<file path="src/rtl/csa_acc_pkg.sv">
// csa_acc_pkg: shared state encoding and sizing helpers for the carry-save accumulator
package csa_acc_pkg;
  typedef enum logic [1:0] {ACCUM, RESOLVE, OUTPUT} csa_acc_state_t;
  function automatic int nch(input int acc_w, input int cpa_w);
    return acc_w / cpa_w;
  endfunction
  function automatic int idx_w(input int n);
    return n > 1 ? $clog2(n) : 1;
  endfunction
endpackage

</file>
<file path="src/rtl/csa_accumulator_if.sv">
// csa_accumulator_if: operand stream in, resolved result stream out
//   in_valid/in_ready/in_a/in_b/in_last/clr : operand pairs and group control
//   out_valid/out_ready/out_sum/out_terms    : resolved result and beat count
//   out_ovf                                  : sticky overflow (CSA_ACC_OVF_EN only)
interface csa_accumulator_if #(parameter int BW = 8, parameter int ACC_W = 16, parameter int CNT_W = 8);
  logic in_valid, in_ready, in_last, clr, out_valid, out_ready;
  logic [BW-1:0] in_a, in_b;
  logic [ACC_W-1:0] out_sum;
  logic [CNT_W-1:0] out_terms;
`ifdef CSA_ACC_OVF_EN
  logic out_ovf;
`endif
  modport master (
    output in_valid, in_a, in_b, in_last, clr, out_ready,
    input  in_ready, out_valid, out_sum, out_terms
`ifdef CSA_ACC_OVF_EN
    , input out_ovf
`endif
  );
  modport slave (
    input  in_valid, in_a, in_b, in_last, clr, out_ready,
    output in_ready, out_valid, out_sum, out_terms
`ifdef CSA_ACC_OVF_EN
    , output out_ovf
`endif
  );
endinterface

</file>
<file path="src/rtl/csa_4to2.sv">
// csa_4to2: two full-adder rows folding a and b into a redundant sum/carry pair
//   s_in, c_in : current redundant pair
//   a, b       : new addends
//   s_out      : next sum word
//   c_out      : next carry word, already shifted into weight position
//   co         : carries pushed past bit W-1 by level 2 and level 1
module csa_4to2 #(parameter int W = 16) (
  input  logic [W-1:0] s_in,
  input  logic [W-1:0] c_in,
  input  logic [W-1:0] a,
  input  logic [W-1:0] b,
  output logic [W-1:0] s_out,
  output logic [W-1:0] c_out,
  output logic [1:0]   co
);
  logic [W-1:0] s1, c1, c1_sh, c2;
  assign c1_sh = {c1[W-2:0], 1'b0};
  for (genvar i = 0; i < W; i++) begin : g_bit
    full_adder u_l1 (.a(s_in[i]), .b(c_in[i]),  .ci(a[i]), .s(s1[i]),    .co(c1[i]));
    full_adder u_l2 (.a(s1[i]),   .b(c1_sh[i]), .ci(b[i]), .s(s_out[i]), .co(c2[i]));
  end
  assign c_out = {c2[W-2:0], 1'b0};
  assign co    = {c2[W-1], c1[W-1]};
endmodule

</file>
<file path="src/rtl/full_adder.sv">
// full_adder: one-bit full adder
//   a, b, ci : addend bits and carry in
//   s, co    : sum and carry out
module full_adder (
  input  logic a,
  input  logic b,
  input  logic ci,
  output logic s,
  output logic co
);
  assign s  = a ^ b ^ ci;
  assign co = (a & b) | (ci & (a ^ b));
endmodule

</file>
<file path="src/rtl/csa_accumulator.sv">
// csa_accumulator: carry-save accumulation of operand pairs with chunked carry-propagate resolve
//   clk, rst_n : clock and asynchronous active-low reset
//   bus        : slave side of csa_accumulator_if (operand stream in, result stream out)
//   Define CSA_ACC_OVF_EN to add the sticky out_ovf flag.
module csa_accumulator
  import csa_acc_pkg::*;
#(
  parameter int BW    = 8,
  parameter int ACC_W = 16,
  parameter int CPA_W = 4,
  parameter int CNT_W = 8
) (
  input logic clk,
  input logic rst_n,
  csa_accumulator_if.slave bus
);
  localparam int N  = nch(ACC_W, CPA_W);
  localparam int KW = idx_w(N);
  if (ACC_W < BW || ACC_W % CPA_W != 0) begin : g_bad_cfg
    $error("csa_accumulator: ACC_W must be >= BW and a multiple of CPA_W");
  end
  csa_acc_state_t state;
  logic [ACC_W-1:0] s_q, c_q, s_d, c_d, res, sum_q;
  logic [CNT_W-1:0] term_cnt;
  logic [KW-1:0] k;
  logic [CPA_W:0] chunk;
  logic [1:0] co;
  logic cy, rdy, vld, last_chunk, hs;
  csa_4to2 #(.W(ACC_W)) u_csa (
    .s_in(s_q), .c_in(c_q), .a(ACC_W'(bus.in_a)), .b(ACC_W'(bus.in_b)),
    .s_out(s_d), .c_out(c_d), .co(co)
  );
  assign chunk      = {1'b0, s_q[k*CPA_W +: CPA_W]} + {1'b0, c_q[k*CPA_W +: CPA_W]} + (CPA_W+1)'(cy);
  assign last_chunk = k == KW'(N - 1);
  assign hs         = vld && bus.out_ready;
  always_ff @(posedge clk or negedge rst_n) begin
    if (!rst_n) begin
      state    <= ACCUM;
      s_q      <= '0;
      c_q      <= '0;
      term_cnt <= '0;
      k        <= '0;
      cy       <= 1'b0;
      res      <= '0;
      sum_q    <= '0;
      rdy      <= 1'b1;
      vld      <= 1'b0;
    end else begin
      case (state)
        ACCUM: begin
          if (bus.clr) begin
            s_q      <= '0;
            c_q      <= '0;
            term_cnt <= '0;
          end else if (bus.in_valid) begin
            s_q      <= s_d;
            c_q      <= c_d;
            term_cnt <= term_cnt + CNT_W'(term_cnt != '1);
            if (bus.in_last) begin
              state <= RESOLVE;
              rdy   <= 1'b0;
            end
          end
        end
        RESOLVE: begin
          res[k*CPA_W +: CPA_W] <= chunk[CPA_W-1:0];
          cy <= chunk[CPA_W];
          k  <= last_chunk ? '0 : k + 1'b1;
          if (last_chunk) state <= OUTPUT;
        end
        OUTPUT: begin
          // out_valid lags entry into OUTPUT by one cycle so out_sum is a clean register copy
          if (hs) begin
            state    <= ACCUM;
            rdy      <= 1'b1;
            vld      <= 1'b0;
            s_q      <= '0;
            c_q      <= '0;
            term_cnt <= '0;
            cy       <= 1'b0;
          end else begin
            vld   <= 1'b1;
            sum_q <= res;
          end
        end
        default: state <= ACCUM;
      endcase
    end
  end
  assign bus.in_ready  = rdy;
  assign bus.out_valid = vld;
  assign bus.out_sum   = sum_q;
  assign bus.out_terms = term_cnt;
`ifdef CSA_ACC_OVF_EN
  logic ovf;
  always_ff @(posedge clk or negedge rst_n) begin
    if (!rst_n) ovf <= 1'b0;
    else if ((state == ACCUM && bus.clr) || hs) ovf <= 1'b0;
    else if (state == ACCUM && bus.in_valid) ovf <= ovf | (|co);
    else if (state == RESOLVE && last_chunk) ovf <= ovf | chunk[CPA_W];
  end
  assign bus.out_ovf = ovf;
`else
  logic unused_co;
  assign unused_co = ^co;
`endif
endmodule

</file>
<file path="src/flat_wrapper.sv">
// flat-port wrapper written by rule: the top's interface ports become plain ports
module csa_accumulator_flat import csa_acc_pkg::*;
#(
  parameter int BW    = 8,
  parameter int ACC_W = 16,
  parameter int CPA_W = 4,
  parameter int CNT_W = 8
)
  (clk, rst_n, bus_in_valid, bus_in_a, bus_in_b, bus_in_last, bus_clr, bus_out_ready, bus_in_ready, bus_out_valid, bus_out_sum, bus_out_terms);
  csa_accumulator_if #(.BW(BW), .ACC_W(ACC_W), .CNT_W(CNT_W)) bus_i ();
  input logic clk;
  input logic rst_n;
  input wire logic [$bits(bus_i.in_valid)-1:0] bus_in_valid;
  input wire logic [$bits(bus_i.in_a)-1:0] bus_in_a;
  input wire logic [$bits(bus_i.in_b)-1:0] bus_in_b;
  input wire logic [$bits(bus_i.in_last)-1:0] bus_in_last;
  input wire logic [$bits(bus_i.clr)-1:0] bus_clr;
  input wire logic [$bits(bus_i.out_ready)-1:0] bus_out_ready;
  output wire logic [$bits(bus_i.in_ready)-1:0] bus_in_ready;
  output wire logic [$bits(bus_i.out_valid)-1:0] bus_out_valid;
  output wire logic [$bits(bus_i.out_sum)-1:0] bus_out_sum;
  output wire logic [$bits(bus_i.out_terms)-1:0] bus_out_terms;
  assign bus_i.in_valid = bus_in_valid;
  assign bus_i.in_a = bus_in_a;
  assign bus_i.in_b = bus_in_b;
  assign bus_i.in_last = bus_in_last;
  assign bus_i.clr = bus_clr;
  assign bus_i.out_ready = bus_out_ready;
  assign bus_in_ready = bus_i.in_ready;
  assign bus_out_valid = bus_i.out_valid;
  assign bus_out_sum = bus_i.out_sum;
  assign bus_out_terms = bus_i.out_terms;
  csa_accumulator #(.BW(BW), .ACC_W(ACC_W), .CPA_W(CPA_W), .CNT_W(CNT_W)) u_core (.clk(clk), .rst_n(rst_n), .bus(bus_i));
endmodule
</file>
<file path="config.mk">
export PLATFORM = ihp-sg13g2
export DESIGN_NAME = csa_accumulator_flat
export DESIGN_NICKNAME = d
export VERILOG_FILES = /design/src/rtl/csa_acc_pkg.sv /design/src/rtl/csa_accumulator_if.sv /design/src/rtl/csa_4to2.sv /design/src/rtl/full_adder.sv /design/src/rtl/csa_accumulator.sv /design/src/flat_wrapper.sv
export SDC_FILE = /design/constraint.sdc
export NUM_CORES = 1
export LEC_CHECK = 0
export ABC_CLOCK_PERIOD_IN_PS = 2100
export BUFFER_PORTS_ARGS = -buffer_cell sg13g2_buf_4
export CELL_PAD_IN_SITES_DETAIL_PLACEMENT = 0
export CELL_PAD_IN_SITES_GLOBAL_PLACEMENT = 1
export CORE_MARGIN = 20
export CORE_UTILIZATION = 45
export CTS_CLUSTER_DIAMETER = 150
export DETAILED_ROUTE_END_ITERATION = 16
export GPL_TIMING_DRIVEN = 0
export PLACE_DENSITY_LB_ADDON = 0.12
export SLEW_MARGIN = 25
export SYNTH_ARGS = -nofsm -noshare
export SYNTH_HDL_FRONTEND = slang
export SYNTH_SLANG_ARGS = --single-unit
</file>
<file path="constraint.sdc">
create_clock -name clk -period 2.1 [get_ports clk]
set_input_delay 0.105 -clock clk [delete_from_list [all_inputs] [get_ports clk]]
set_output_delay 0.105 -clock clk [all_outputs]
set_load 0.05 [all_outputs]
</file>
== Word level (Yosys, flattened, before mapping) ==
Cells that the tools add are included.
Operators by class
  $add $sub $neg: 5
  eq/ne operators: 10
  shift-type cells: 4
  multiplexer cells: 27
  bitwise gates (word level): 108
  reduce and logical (&&, ||, !) cells: 9
Operators with widths (count)
  2-to-1 mux 16 bit: 5
  case mux 16 bit (2 select lines): 2
  bitwise XOR 1 bit: 47
  AND 1 bit: 45
  negator 4 -> 34 bit: 1
  variable shift 4 x 34 -> 16 bit, first input constant: 1
  variable part select 4 x 34 -> 16 bit: 1
  variable part select 16 x 5 -> 4 bit: 2
  2-to-1 mux 8 bit: 3
  bitwise mux 16 bit: 1
  case mux 8 bit (2 select lines): 1
  OR 1 bit: 15
  2-to-1 mux 2 bit: 6
  AND reduction 5 bit: 2
  adder 8 x 1 -> 8 bit: 1
  inequality test 8 bit, second input constant: 1
  2-to-1 mux 1 bit: 6
  inequality test 2 bit, second input constant: 3
  case mux 2 bit (3 select lines): 1
  adder 4 x 4 -> 5 bit: 1
  adder 5 x 1 -> 5 bit: 1
  == test 2 bit, second input constant: 2
  inequality test 2 x 1 -> 1 bit, second input constant: 2
  case mux 1 bit (2 select lines): 2
  9 further kinds: 11
Storage, ports and cells
  bits in registers: 79
  input port bits: 22
  output and inout port bits: 26
  word-level logic and storage cells: 173

== Logic depth before layout (Yosys ltp) ==
Gate-level depths: netlist (run 1).
  word-level depth: 9
  mapped depth: 10
  depth with buffers taken out: 7

== Modules after synthesis ==
Synthesis (run 1) repeated with hierarchy kept, for this count alone.
Unflattened totals
  cell total of the unflattened synthesis: 488
  area total of the unflattened synthesis: 8235.6 um2
By module, submodules not included
  csa_accumulator: instances 1, cells an instance 325, area each 6530.0 um2, seq. area each 3870.1 um2
  full_adder: instances 32, cells an instance 5, area each 52.6 um2, seq. area each 0.0 um2
  csa_4to2: instances 1, cells an instance 3, area each 21.8 um2, seq. area each 0.0 um2

== Worst setup path after synthesis (run 1) ==
OpenSTA, ideal clock, no wires.
  path kind: register to register
  start: register u_core.vld (netlist: u_core.bus.out_valid)
  end: register u_core.term_cnt[6] (netlist: u_core.bus.out_terms[6])
  library setup time: 0.122 ns
  data arrival time: 1.443 ns
  required time: 1.978 ns
  slack: 0.535 ns
  cell stages (with the launch flop): 11
  path buffers: 3
  period minus slack after synthesis: 1.565 ns
  cells stage by stage: dfrbpq_1 nand2_2 a221oi_1 buf_2 and4_1 buf_2 and3_1 buf_2 nand3_1 xor2_1 nor2_2
On the way
  longest elaborated chain between the ends: 3
Ends and longest elaborated chain
  from (decl): line csa_accumulator.sv:28  | logic cy, rdy, vld, last_chunk, hs;
  from (signal assigned): line csa_accumulator.sv:47  | vld <= 1'b0;
  from (signal assigned): line csa_accumulator.sv:76  | vld <= 1'b0;
  from (signal assigned): line csa_accumulator.sv:82  | vld <= 1'b1;
  logical AND 1 bit: line csa_accumulator.sv:35  | assign hs = vld && bus.out_ready;
  inequality test 2 x 1 -> 1 bit (no line)
  AND reduction 3 bit (no line)
  to (signal assigned): line csa_accumulator.sv:58  | term_cnt <= term_cnt + CNT_W'(term_cnt != '1);
  to (decl): line csa_accumulator.sv:24  | logic [CNT_W-1:0] term_cnt;
No other way between the ends.
A chain may end at the register's enable or synchronous reset.

== Worst setup path after layout (run 1) ==
  start: register u_core.k[0]
  end: register u_core.res[11]
On the way
  longest elaborated chain between the ends: 5
  elaborated cells between the ends (all ways): 8
  classes of those cells: add/sub (3); shift (4); mux (1)
Ends and longest elaborated chain
  from (decl): line csa_accumulator.sv:25  | logic [KW-1:0] k;
  from (signal assigned): line csa_accumulator.sv:68  | k <= last_chunk ? '0 : k + 1'b1;
  variable part select 16 x 5 -> 4 bit: line csa_accumulator.sv:33  | assign chunk = {1'b0, s_q[k*CPA_W +: CPA_W]} + {1'b0, c_q[k*CPA_W +: CPA_W]} + (CPA_W+1)'(cy);
  adder 4 x 4 -> 5 bit: line csa_accumulator.sv:33
  adder 5 x 1 -> 5 bit: line csa_accumulator.sv:33
  variable part select 4 x 34 -> 16 bit: line csa_accumulator.sv:66  | res[k*CPA_W +: CPA_W] <= chunk[CPA_W-1:0];
  bitwise mux 16 bit *: line csa_accumulator.sv:66
  to (signal, indexed assignment): line csa_accumulator.sv:66
  to (decl): line csa_accumulator.sv:23  | logic [ACC_W-1:0] s_q, c_q, s_d, c_d, res, sum_q;
Mark *: on every way between the ends. The rest lies on a longest branch, timed or not.

==> results of run 1 <==
[cell families after synthesis]
| group | share of synthesized area |
|---|---|
| and+or+nand+nor | 0.1103 |
| buffers and inverters | 0.02980 |
| xor gates and xnor gates | 0.1202 |
| AOI/OAI and AO/OA | 0.09826 |
| muxes | 0.1227 |
| DFF | 0.5187 |
[timing repair]
item / in CTS / in global routing
endpoints found under the hold margin: 3 / 0
hold buffers: 2 / 0
gates resized for setup: 0 / 0
[synthesized netlist by cell type (2+ instances only)]
| library cell | instances | area [sq um] |
|---|---|---|
| and2_1 | 2 | 18.14 |
| xnor2_1 | 46 | 667.7 |
| xor2_1 | 15 | 217.7 |
| mux2_1 | 34 | 616.9 |
| nand2b_1 | 7 | 63.50 |
| nor3_1 | 9 | 81.65 |
| nand2_1 | 41 | 297.6 |
| nor2_1 | 22 | 159.7 |
| mux4_1 | 7 | 266.7 |
| nand3_1 | 5 | 45.36 |
| dfrbpq_1 | 78 | 3821 |
| a22oi_1 | 4 | 43.39 |
| inv_1 | 7 | 38.10 |
| a21o_1 | 12 | 152.4 |
| and3_1 | 3 | 38.10 |
| o21ai_1 | 35 | 317.5 |
| a21oi_1 | 20 | 181.4 |
| buf_1 | 11 | 79.83 |
| buf_2 | 7 | 63.50 |
| nor2b_1 | 3 | 27.22 |
[placed cells by master, fill, tap and decap left out]
cell type and n:
nand2_2 1, a22oi_1 4, nand2b_1 7, a21o_1 12, mux2_1 34, inv_1 9, nor2_2 1, or3_1 1
nor2_1 22, a21oi_1 20, and4_1 1, xor2_1 15, dfrbpq_1 78, a21oi_2 1, buf_1 35, a221oi_1 1
nand3b_1 1, and2_1 2, xnor2_1 46, or2_1 1, o21ai_1 35, buf_4 49, mux4_1 7, mux2_2 1
nand3_1 5, nand4_1 1, buf_8 17, nor2b_1 3, buf_2 7, nor3_1 9, and3_1 3, dlygate4sd3_1 2
nand2_1 41
[power breakdown]
part	internal [W]	switching [W]
combinational	0.000916	0.000999
clock	0.000576	0.000379
sequential	0.00262	0.000215
[worst max path at each step]
stage	startpoint	end	slack (ns)	cells after the start
finish	u_core.k[0]	u_core.res[11]	0.38	8
global route	u_core.state[0]	u_core.c_q[3]	0.25	10
CTS	u_core.k[0]	u_core.res[11]	0.36	8
detailed placement	u_core.k[0]	u_core.res[11]	0.38	8
global placement	u_core.k[0]	u_core.res[11]	0.57	7
floorplan	u_core.bus.out_valid	u_core.bus.out_terms[6]	0.54	10
[final cells by class]
cell class / instances / area [sq um]
inverter: 7 / 38.10
timing repair buffer: 73 / 889.1
sequential: 78 / 3821
multi-input combinational: 275 / 3326
clock inverter: 2 / 10.89
clock buffer: 17 / 391.9
buffer: 20 / 181.4
fill: 864 / 7268
[sequential cells by signal, summed over array words and instances, names as in the netlist]
signal and count:
u_core.bus.out_valid 1, u_core.s_q 16, u_core.c_q 15, u_core.bus.in_ready 1
u_core.cy 1, u_core.bus.out_terms 8, u_core.state 2, u_core.bus.out_sum 16
u_core.k 2, u_core.res 16
[routing by layer]
metal / track usage / share of wire / wire length [um] / vias up
Metal3: 0.09876 / 0.43 / 5480 / 17
Metal4: 0 / 0.0085 / 108 / 0
Metal2: 0.1659 / 0.56 / 7063 / 1206
Metal5: 0 / 0 / 0 / -
Metal1: - / - / - / 1558
[stage by stage]
stage,hold WS (ns),cell area [sq um]
finish,0.01695,8658
global route,0.003317,8658
CTS,0.004316,8658
detailed placement,0.2804,8223
global placement,0.2776,8049
floorplan,0.2020,7366
[worst reg2reg max path: stages, from the launching register on]
cell and delay (ns):
dfrbpq_1 0.18, buf_4 0.12, buf_2 0.10, buf_1 0.25
mux4_1 0.33, and2_1 0.09, o21ai_1 0.13, xnor2_1 0.25
mux2_1 0.16
==> impl_metrics.toml, run 1 <==
[run_status]
violations = "max-fanout violations"
status = "finished with violations"

[hold_path]
min_path_cells = 4
hold_path_class = "in -> reg"
worstHoldStart = "bus_in_a[0]"
hold-path-endpoint = "u_core.c_q[1]"

[die]
pin_count = 48
initial_core_util = 0.4625
nWellTaps = 0
dieArea_sq_mm = 0.02821
dieWidth_um = 167.9
die_h_um = 167.9
row_count = 33
fp.coreArea_sq_mm = 0.01593

[cts]
post_cts.repair.setup_buffers = 0
clk_latency_ns = 0.33
cts_buffer_depth = 2
numCtsBuffers = 17
cts-root-buf = "buf_4"
h-tree-depth = 4
path_clk_slew_ns = 0.03
cts_sinks = 78
tritoncts = "done"

[drt]
drc = 0
avgViaCountPerCell = 5.892
drt_wl_total_mm = 12.65
drt_iter0_markers = 130
drt-pass1-iter-count = 4
vias = 2781
wire_per_inst_um = 26.81
drtAntennaViolNets = 0

[yosys]
ys_seq_elements = 78
synth_nets = 402
yosysWarnings = 1
syn_area_sq_mm = 0.007366
yosys_most_used_dff = "dfrbpq_1"
syn_area_per_cell_sq_um = 19.39
ys_seq_area_frac = 0.5187
ys_types = 32
synthCells = 380

[global_route]
grt_pass1_vias = 3008
grt_pass1_wl_mm = 20.12
grt_max_degree = 17
grt_overflow = 0
antenna_found_initial = 0
grt_use_total = 0.06415

[timing]
finalSetupViolCount = 0
finalWorstSetupSlack_ns = 0.3829
fin_crit_ns = 1.717
fmax_mhz = 582.4
final.setup_skew_ns = 0.004810
slew_viol_final = 0
max-slew-margin-rel = 0.8694
layout_worst_path_cycle_share = 0.8177
tightest_slew_ns = 0.3274
finalSetupTns_ns = 0
drv_fanout = 1
rsz0062_at_grt = "no"
hold_viol = 0

[worst_setup_path]
arrival_ns = 1.93
rr_worst_depth = 8
r2r-end = "u_core.res[11]"
path_class = "reg -> reg"
cp_slowest_cell = "mux4_1"
crit_family = "multiplexers"
path_cells = "buf_4, buf_2, buf_1, mux4_1, and2_1, o21ai_1, xnor2_1, mux2_1"
max_stage_delay_ns = 0.33
startpoint_type = "flip-flop"
cp_data_required_time_ns = 2.31
critPathMaxFanout = 8
cp.buffers_inverters = 3
r2r_setup_slack_ns = 0.38
regToRegStartpoint = "u_core.k[0]"
crit_path_end_kind = "flip-flop"

[placement]
place_congestion = 0.4844
portBuffers = 47
post-dp-hpwl_mm = 9.735
pre_cts_ws_ns = 0.3784
dp.cells = 451

[job]
maxCapViolCount = 0

[pwr]
power_w = 0.005706
p_leak_nw = 508.6
power.density_mw_per_mm2 = 659.0
ir_worst_vdd_v = 0.02288

[cells_and_area]
layout-area-overhead-vs-synth_pct = 17.54
nNetsFinal = 494
antenna_cells = 0
postLayoutCoreUtil = 0.5436
final_layout_size_suffix_gt1_frac = 0.1631
fin_cells = 472
No activity file was read; power rests on OpenSTA's default activity.
==> run 2, diff against run 1 <==
--- a/config.mk
+++ b/config.mk
@@ -5,12 +5,12 @@
 export SDC_FILE = /design/constraint.sdc
 export NUM_CORES = 1
 export LEC_CHECK = 0
-export ABC_CLOCK_PERIOD_IN_PS = 2100
+export ABC_CLOCK_PERIOD_IN_PS = 1400
 export BUFFER_PORTS_ARGS = -buffer_cell sg13g2_buf_4
 export CELL_PAD_IN_SITES_DETAIL_PLACEMENT = 0
 export CELL_PAD_IN_SITES_GLOBAL_PLACEMENT = 1
 export CORE_MARGIN = 20
-export CORE_UTILIZATION = 45
+export CORE_UTILIZATION = 44
 export CTS_CLUSTER_DIAMETER = 150
 export DETAILED_ROUTE_END_ITERATION = 16
 export GPL_TIMING_DRIVEN = 0
==> constraint.sdc (replaced) <==
create_clock -name clk -period 1.4 [get_ports clk]
set_input_delay 0.07 -clock clk [delete_from_list [all_inputs] [get_ports clk]]
set_output_delay 0.07 -clock clk [all_outputs]
set_load 0.05 [all_outputs]
==> impl_metrics.toml, run 2 (synthesis gave the netlist of run 1 again) <==
[run_status]
status = "finished with violations"
violations = "max-fanout violations, negative setup slack"

[cts]
h-tree-depth = 4
cts_sinks = 78
cts_buffer_depth = 2
numCtsBuffers = 17
clk_latency_ns = 0.33
path_clk_slew_ns = 0.03
tritoncts = "done"
cts-root-buf = "buf_4"

[global_route]
grt_pass1_wl_mm = 20.87
grt_pass1_vias = 3157
grt_use_total = 0.06568
grt_overflow = 0
grt_max_degree = 17
antenna_found_initial = 0

[worst_setup_path]
regToRegStartpoint = "u_core.k[0]"
rr_worst_depth = 9
startpoint_type = "flip-flop"
r2r_setup_slack_ns = -0.06
crit_path_end_kind = "flip-flop"
r2r-end = "u_core.res[11]"
cp_data_required_time_ns = 1.62
arrival_ns = 1.68
critPathMaxFanout = 5
path_class = "reg -> reg"

[timing]
finalSetupViolCount = 4
layout_worst_path_cycle_share = 1.041
fmax_mhz = 686.1
fin_crit_ns = 1.457
slew_viol_final = 0
rsz0062_at_grt = "yes"
max-slew-margin-rel = 0.8528
final.setup_skew_ns = 0.004735
finalWorstSetupSlack_ns = -0.05748
drv_fanout = 1
hold_viol = 0
finalSetupTns_ns = -0.2124
tightest_slew_ns = 0.3690

[drt]
wire_per_inst_um = 26.45
wl_metal2_mm = 7.258
drc = 0
drt_wl_total_mm = 13.20
drt-pass1-iter-count = 4
routed-wl-metal3_mm = 5.614
drt_iter0_markers = 135
avgViaCountPerCell = 6.022
drtAntennaViolNets = 0
vias = 3005
route.metal4.wl_um = 321

[placement]
post-dp-hpwl_mm = 9.745
placed_area_sq_mm = 0.008232
portBuffers = 47
place_congestion = 0.4851

[pwr]
ir_worst_vdd_v = 0.01460
internal-power_w = 0.006351
clockPowerShare = 0.162
p_sw_w = 0.002459
power.density_mw_per_mm2 = 974.7
swShare = 0.2791
seqPwrFrac = 0.488
p_leak_nw = 503.2
pwr-share-comb = 0.350

[cells_and_area]
antenna_cells = 0
fin_area_sq_mm = 0.009039
final_common_cell = "dfrbpq_1"
layout-area-overhead-vs-synth_pct = 22.71
final_layout_size_suffix_gt1_frac = 0.1944
nNetsFinal = 521
final_cell_mix = "74 x dfrbpq_1, 53 x buf_4, 46 x xnor2_1, 41 x buf_1, 41 x nand2_1"
nFillCells = 861

[die]
pin_count = 48
dieArea_sq_mm = 0.02869
fp.coreArea_sq_mm = 0.01611
die_h_um = 169.4
row_count = 33
initial_core_util = 0.4574
nWellTaps = 0
dieWidth_um = 169.4

[hold_path]
hold_path_class = "in -> reg"
hold-path-endpoint = "u_core.c_q[4]"
worstHoldStart = "bus_in_b[3]"
min_path_cells = 4

[job]
maxCapViolCount = 0
[run 2: worst max-delay path, stage by stage, from the launching register on]
cell and delay (ns):
dfrbpq_2 0.19, buf_8 0.08, buf_1 0.09, mux4_1 0.26
a22oi_1 0.12, a21oi_2 0.09, o21ai_1 0.17, xnor2_1 0.13
buf_2 0.12, mux2_1 0.10
[run 2: worst max-delay path by stage]
stage | cells after the start | endpoint | slack (ns) | startpoint
2_1_floorplan | 10 | u_core.bus.out_terms[6] | -0.06 | u_core.bus.out_valid
3_3_place_gp | 7 | u_core.res[11] | -0.08 | u_core.k[0]
3_5_place_dp | 8 | u_core.res[11] | -0.27 | u_core.k[0]
4_1_cts | 8 | u_core.res[11] | 0.004 | u_core.k[1]
5_1_grt | 9 | u_core.res[11] | -0.15 | u_core.k[0]
6_report | 9 | u_core.res[11] | -0.06 | u_core.k[0]
[run 2: layer usage]
| metal | vias up | share of wire | GRT usage |
|---|---|---|---|
| Metal3 | 55 | 0.43 | 0.1011 |
| Metal4 | 2 | 0.024 | 0.001124 |
| Metal5 | - | 0.00030 | 0 |
| Metal1 | 1612 | - | - |
| Metal2 | 1336 | 0.55 | 0.1689 |
[run 2: timing repair]
action | in CTS | in global routing
pin swaps | 4 | 8
hold buffers | 10 | 0
setup buffers | 9 | 15
endpoints found under the hold margin | 10 | 0
endpoints found under the setup margin | 37 | 37
resized for setup | 19 | 12
[run 2: power by group through the flow]
stage          Combinational [W]  Sequential [W]  Clock, W
2_1_floorplan            0.00178         0.00453         0
3_3_place_gp             0.00279         0.00429         0
3_5_place_dp             0.00290         0.00431         0
4_1_cts                  0.00300         0.00430   0.00147
5_1_grt                  0.00333         0.00437   0.00155
6_report                 0.00308         0.00430   0.00143
[run 2: area by class of cell]
type                    count  area [sq um]  area share
flip-flops and latches     78          3828      0.4235
multi-input cells         275          3342      0.3697
repair buffers            103          1277      0.1413
clock buffers              17         391.9     0.04336
plain buffers              17         150.6     0.01666
inverters                   7         38.10    0.004215
clock inverters             2         10.89    0.001204
[run 2: per-stage QoR]
stage / cells / util / hold slack [ns] / power (W) / setup WS, ns
4_1_cts: 489 / 0.5535 / 0.003977 / 0.008776 / 0.004176
3_3_place_gp: 427 / 0.4998 / 0.2452 / 0.007089 / -0.08388
3_5_place_dp: 452 / 0.5111 / 0.2449 / 0.007207 / -0.2681
6_report: 499 / 0.5612 / 0.01698 / 0.008811 / -0.05748
2_1_floorplan: 380 / - / 0.1670 / 0.006308 / -0.05542
5_1_grt: 499 / 0.5612 / 0.004345 / 0.009251 / -0.1455
==> run 3, diff against run 2 <==
--- a/config.mk
+++ b/config.mk
@@ -9,7 +9,7 @@
 export BUFFER_PORTS_ARGS = -buffer_cell sg13g2_buf_4
 export CELL_PAD_IN_SITES_DETAIL_PLACEMENT = 0
 export CELL_PAD_IN_SITES_GLOBAL_PLACEMENT = 1
-export CORE_MARGIN = 20
+export CORE_MARGIN = 22
 export CORE_UTILIZATION = 44
 export CTS_CLUSTER_DIAMETER = 150
 export DETAILED_ROUTE_END_ITERATION = 16
==> impl_metrics.toml, run 3 (synthesis gave the netlist of run 1 again) <==
[pwr]
pwr-share-comb = 0.355
power_w = 0.008857
swShare = 0.2780
p_leak_nw = 538.0
clockPowerShare = 0.162
ir_worst_vdd_v = 0.006555
internal-power_w = 0.006394
seqPwrFrac = 0.482
power.density_mw_per_mm2 = 980.6
p_sw_w = 0.002462

[timing]
tightest_slew_ns = 0.3391
hold_viol = 0
slew_viol_final = 0
rsz0062_at_grt = "yes"
max-slew-margin-rel = 0.8648
final.setup_skew_ns = 0.003430
finalWorstSetupSlack_ns = 0.02138
fin_crit_ns = 1.379
fmax_mhz = 725.4
layout_worst_path_cycle_share = 0.9847
finalSetupTns_ns = 0
finalSetupViolCount = 0
drv_fanout = 1

[die]
pin_count = 48
initial_core_util = 0.4439
dieWidth_um = 173.4
dieArea_sq_mm = 0.03006
nWellTaps = 0
fp.coreArea_sq_mm = 0.01659
die_h_um = 173.4
row_count = 34

[worst_setup_path]
r2r-end = "u_core.res[11]"
arrival_ns = 1.59
r2r_setup_slack_ns = 0.02
cp.buffers_inverters = 2
crit_family = "compound AO/OA/AOI/OAI gates"
startpoint_type = "flip-flop"
critPathMaxFanout = 5
cpMostUsedCell = "o21ai_1"
crit_path_end_kind = "flip-flop"
path_cells = "buf_8, mux4_1, o21ai_1, a21oi_2, o21ai_1, xnor2_1, buf_2, mux2_1"
path_class = "reg -> reg"
max_stage_delay_ns = 0.24
cp_slowest_cell = "mux4_1"
cp_data_required_time_ns = 1.61
rr_worst_depth = 8
regToRegStartpoint = "u_core.k[0]"

[cells_and_area]
nFillCells = 887
multi_input_area_sq_mm = 0.003346
final_cell_mix = "76 x dfrbpq_1, 56 x buf_4, 46 x xnor2_1, 41 x nand2_1, 40 x buf_1"
fin_area_sq_mm = 0.009032
final_layout_size_suffix_gt1_frac = 0.1932
layout-area-overhead-vs-synth_pct = 22.61
nNetsFinal = 519
final_common_cell = "dfrbpq_1"
fin_cells = 497
antenna_cells = 0
ff_latch_area_sq_mm = 0.003825

[global_route]
grt_pass1_vias = 3149
grt_max_degree = 17
grt_pass1_wl_mm = 21.13
grt_overflow = 0
antenna_found_initial = 0
grt_use_total = 0.06224

[drt]
drc = 0
drtAntennaViolNets = 0
vias = 2918
drt_wl_total_mm = 13.28
drt-pass1-iter-count = 4
avgViaCountPerCell = 5.871
wire_per_inst_um = 26.71
drt_iter0_markers = 131

[cts]
cts-root-buf = "buf_4"
numCtsBuffers = 17
path_clk_slew_ns = 0.03
tritoncts = "done"
cts_buffer_depth = 2
h-tree-depth = 4
cts_sinks = 78
clk_latency_ns = 0.33

[placement]
pre_cts_ws_ns = -0.3039
dp.cells = 450
post-dp-hpwl_mm = 9.965
portBuffers = 47
placed_area_sq_mm = 0.008217
place_congestion = 0.4920

[run_status]
violations = "max-fanout violations"
status = "finished with violations"

[hold_path]
min_path_cells = 4
hold-path-endpoint = "u_core.c_q[3]"
hold_path_class = "in -> reg"
worstHoldStart = "bus_in_b[2]"

[job]
maxCapViolCount = 0
run 3: cell types whose count changed in the layout (fill, tap and decap cells not counted), sizes merged:
cell / before / now
dlygate4sd3: 10 / 9
buf: 127 / 126
run 3: stage by stage:
stage               utilization  hold WS, ns
global placement         0.4851       0.2430
detailed placement       0.4952       0.2445
CTS                      0.5380      0.01011
finish                   0.5443      0.02096
floorplan                     -       0.1670
global route             0.5443     0.008155
run 3: area by class of cell:
| cell class | count | area share |
|---|---|---|
| Sequential cell | 78 | 0.4235 |
| Multi-Input combinational cell | 275 | 0.3704 |
| Timing Repair Buffer | 102 | 0.1398 |
| Clock buffer | 17 | 0.04339 |
| Buffer | 16 | 0.01748 |
| Inverter | 7 | 0.004219 |
| Clock inverter | 2 | 0.001205 |
run 3: worst max-delay path by stage:
stage / startpoint / to / slack [ns] / cells after the start
after floorplan: u_core.bus.out_valid / u_core.bus.out_terms[6] / -0.06 / 10
after global placement: u_core.k[0] / u_core.res[11] / -0.12 / 7
after detailed placement: u_core.k[0] / u_core.res[11] / -0.30 / 8
after CTS: u_core.k[1] / u_core.res[11] / -0.01 / 9
after global routing: u_core.k[0] / u_core.res[11] / -0.06 / 8
final: u_core.k[0] / u_core.res[11] / 0.02 / 8
run 3: power groups by stage:
| stage | logic [W] | registers [W] | clock network, W |
|---|---|---|---|
| after floorplan | 0.00178 | 0.00453 | 0 |
| after global placement | 0.00281 | 0.00429 | 0 |
| after detailed placement | 0.00290 | 0.00431 | 0 |
| after CTS | 0.00309 | 0.00427 | 0.00147 |
| after global routing | 0.00341 | 0.00434 | 0.00155 |
| final | 0.00315 | 0.00427 | 0.00144 |
run 3: timing repair:
item | CTS | global route
gates resized for setup | 17 | 15
endpoints found under the hold margin | 8 | 1
hold buffers | 8 | 1
setup buffers | 14 | 9
cloned | 0 | 0
setup endpoints to repair | 37 | 42
pin swaps | 5 | 8
run 3: routing by layer:
metal	GRT usage	wire length, um
Metal2	0.1619	7438
Metal3	0.09499	5709
Metal4	0	126
Metal5	0	0
run 3: worst reg2reg max path, delay by kind of cell, from the launching register on:
family / cells / stage delay, ns
DFF: 1 / 0.19
xor gates and xnor gates: 1 / 0.14
buffers and inverters: 2 / 0.20
muxes: 2 / 0.33
AOI/OAI and AO/OA: 3 / 0.39
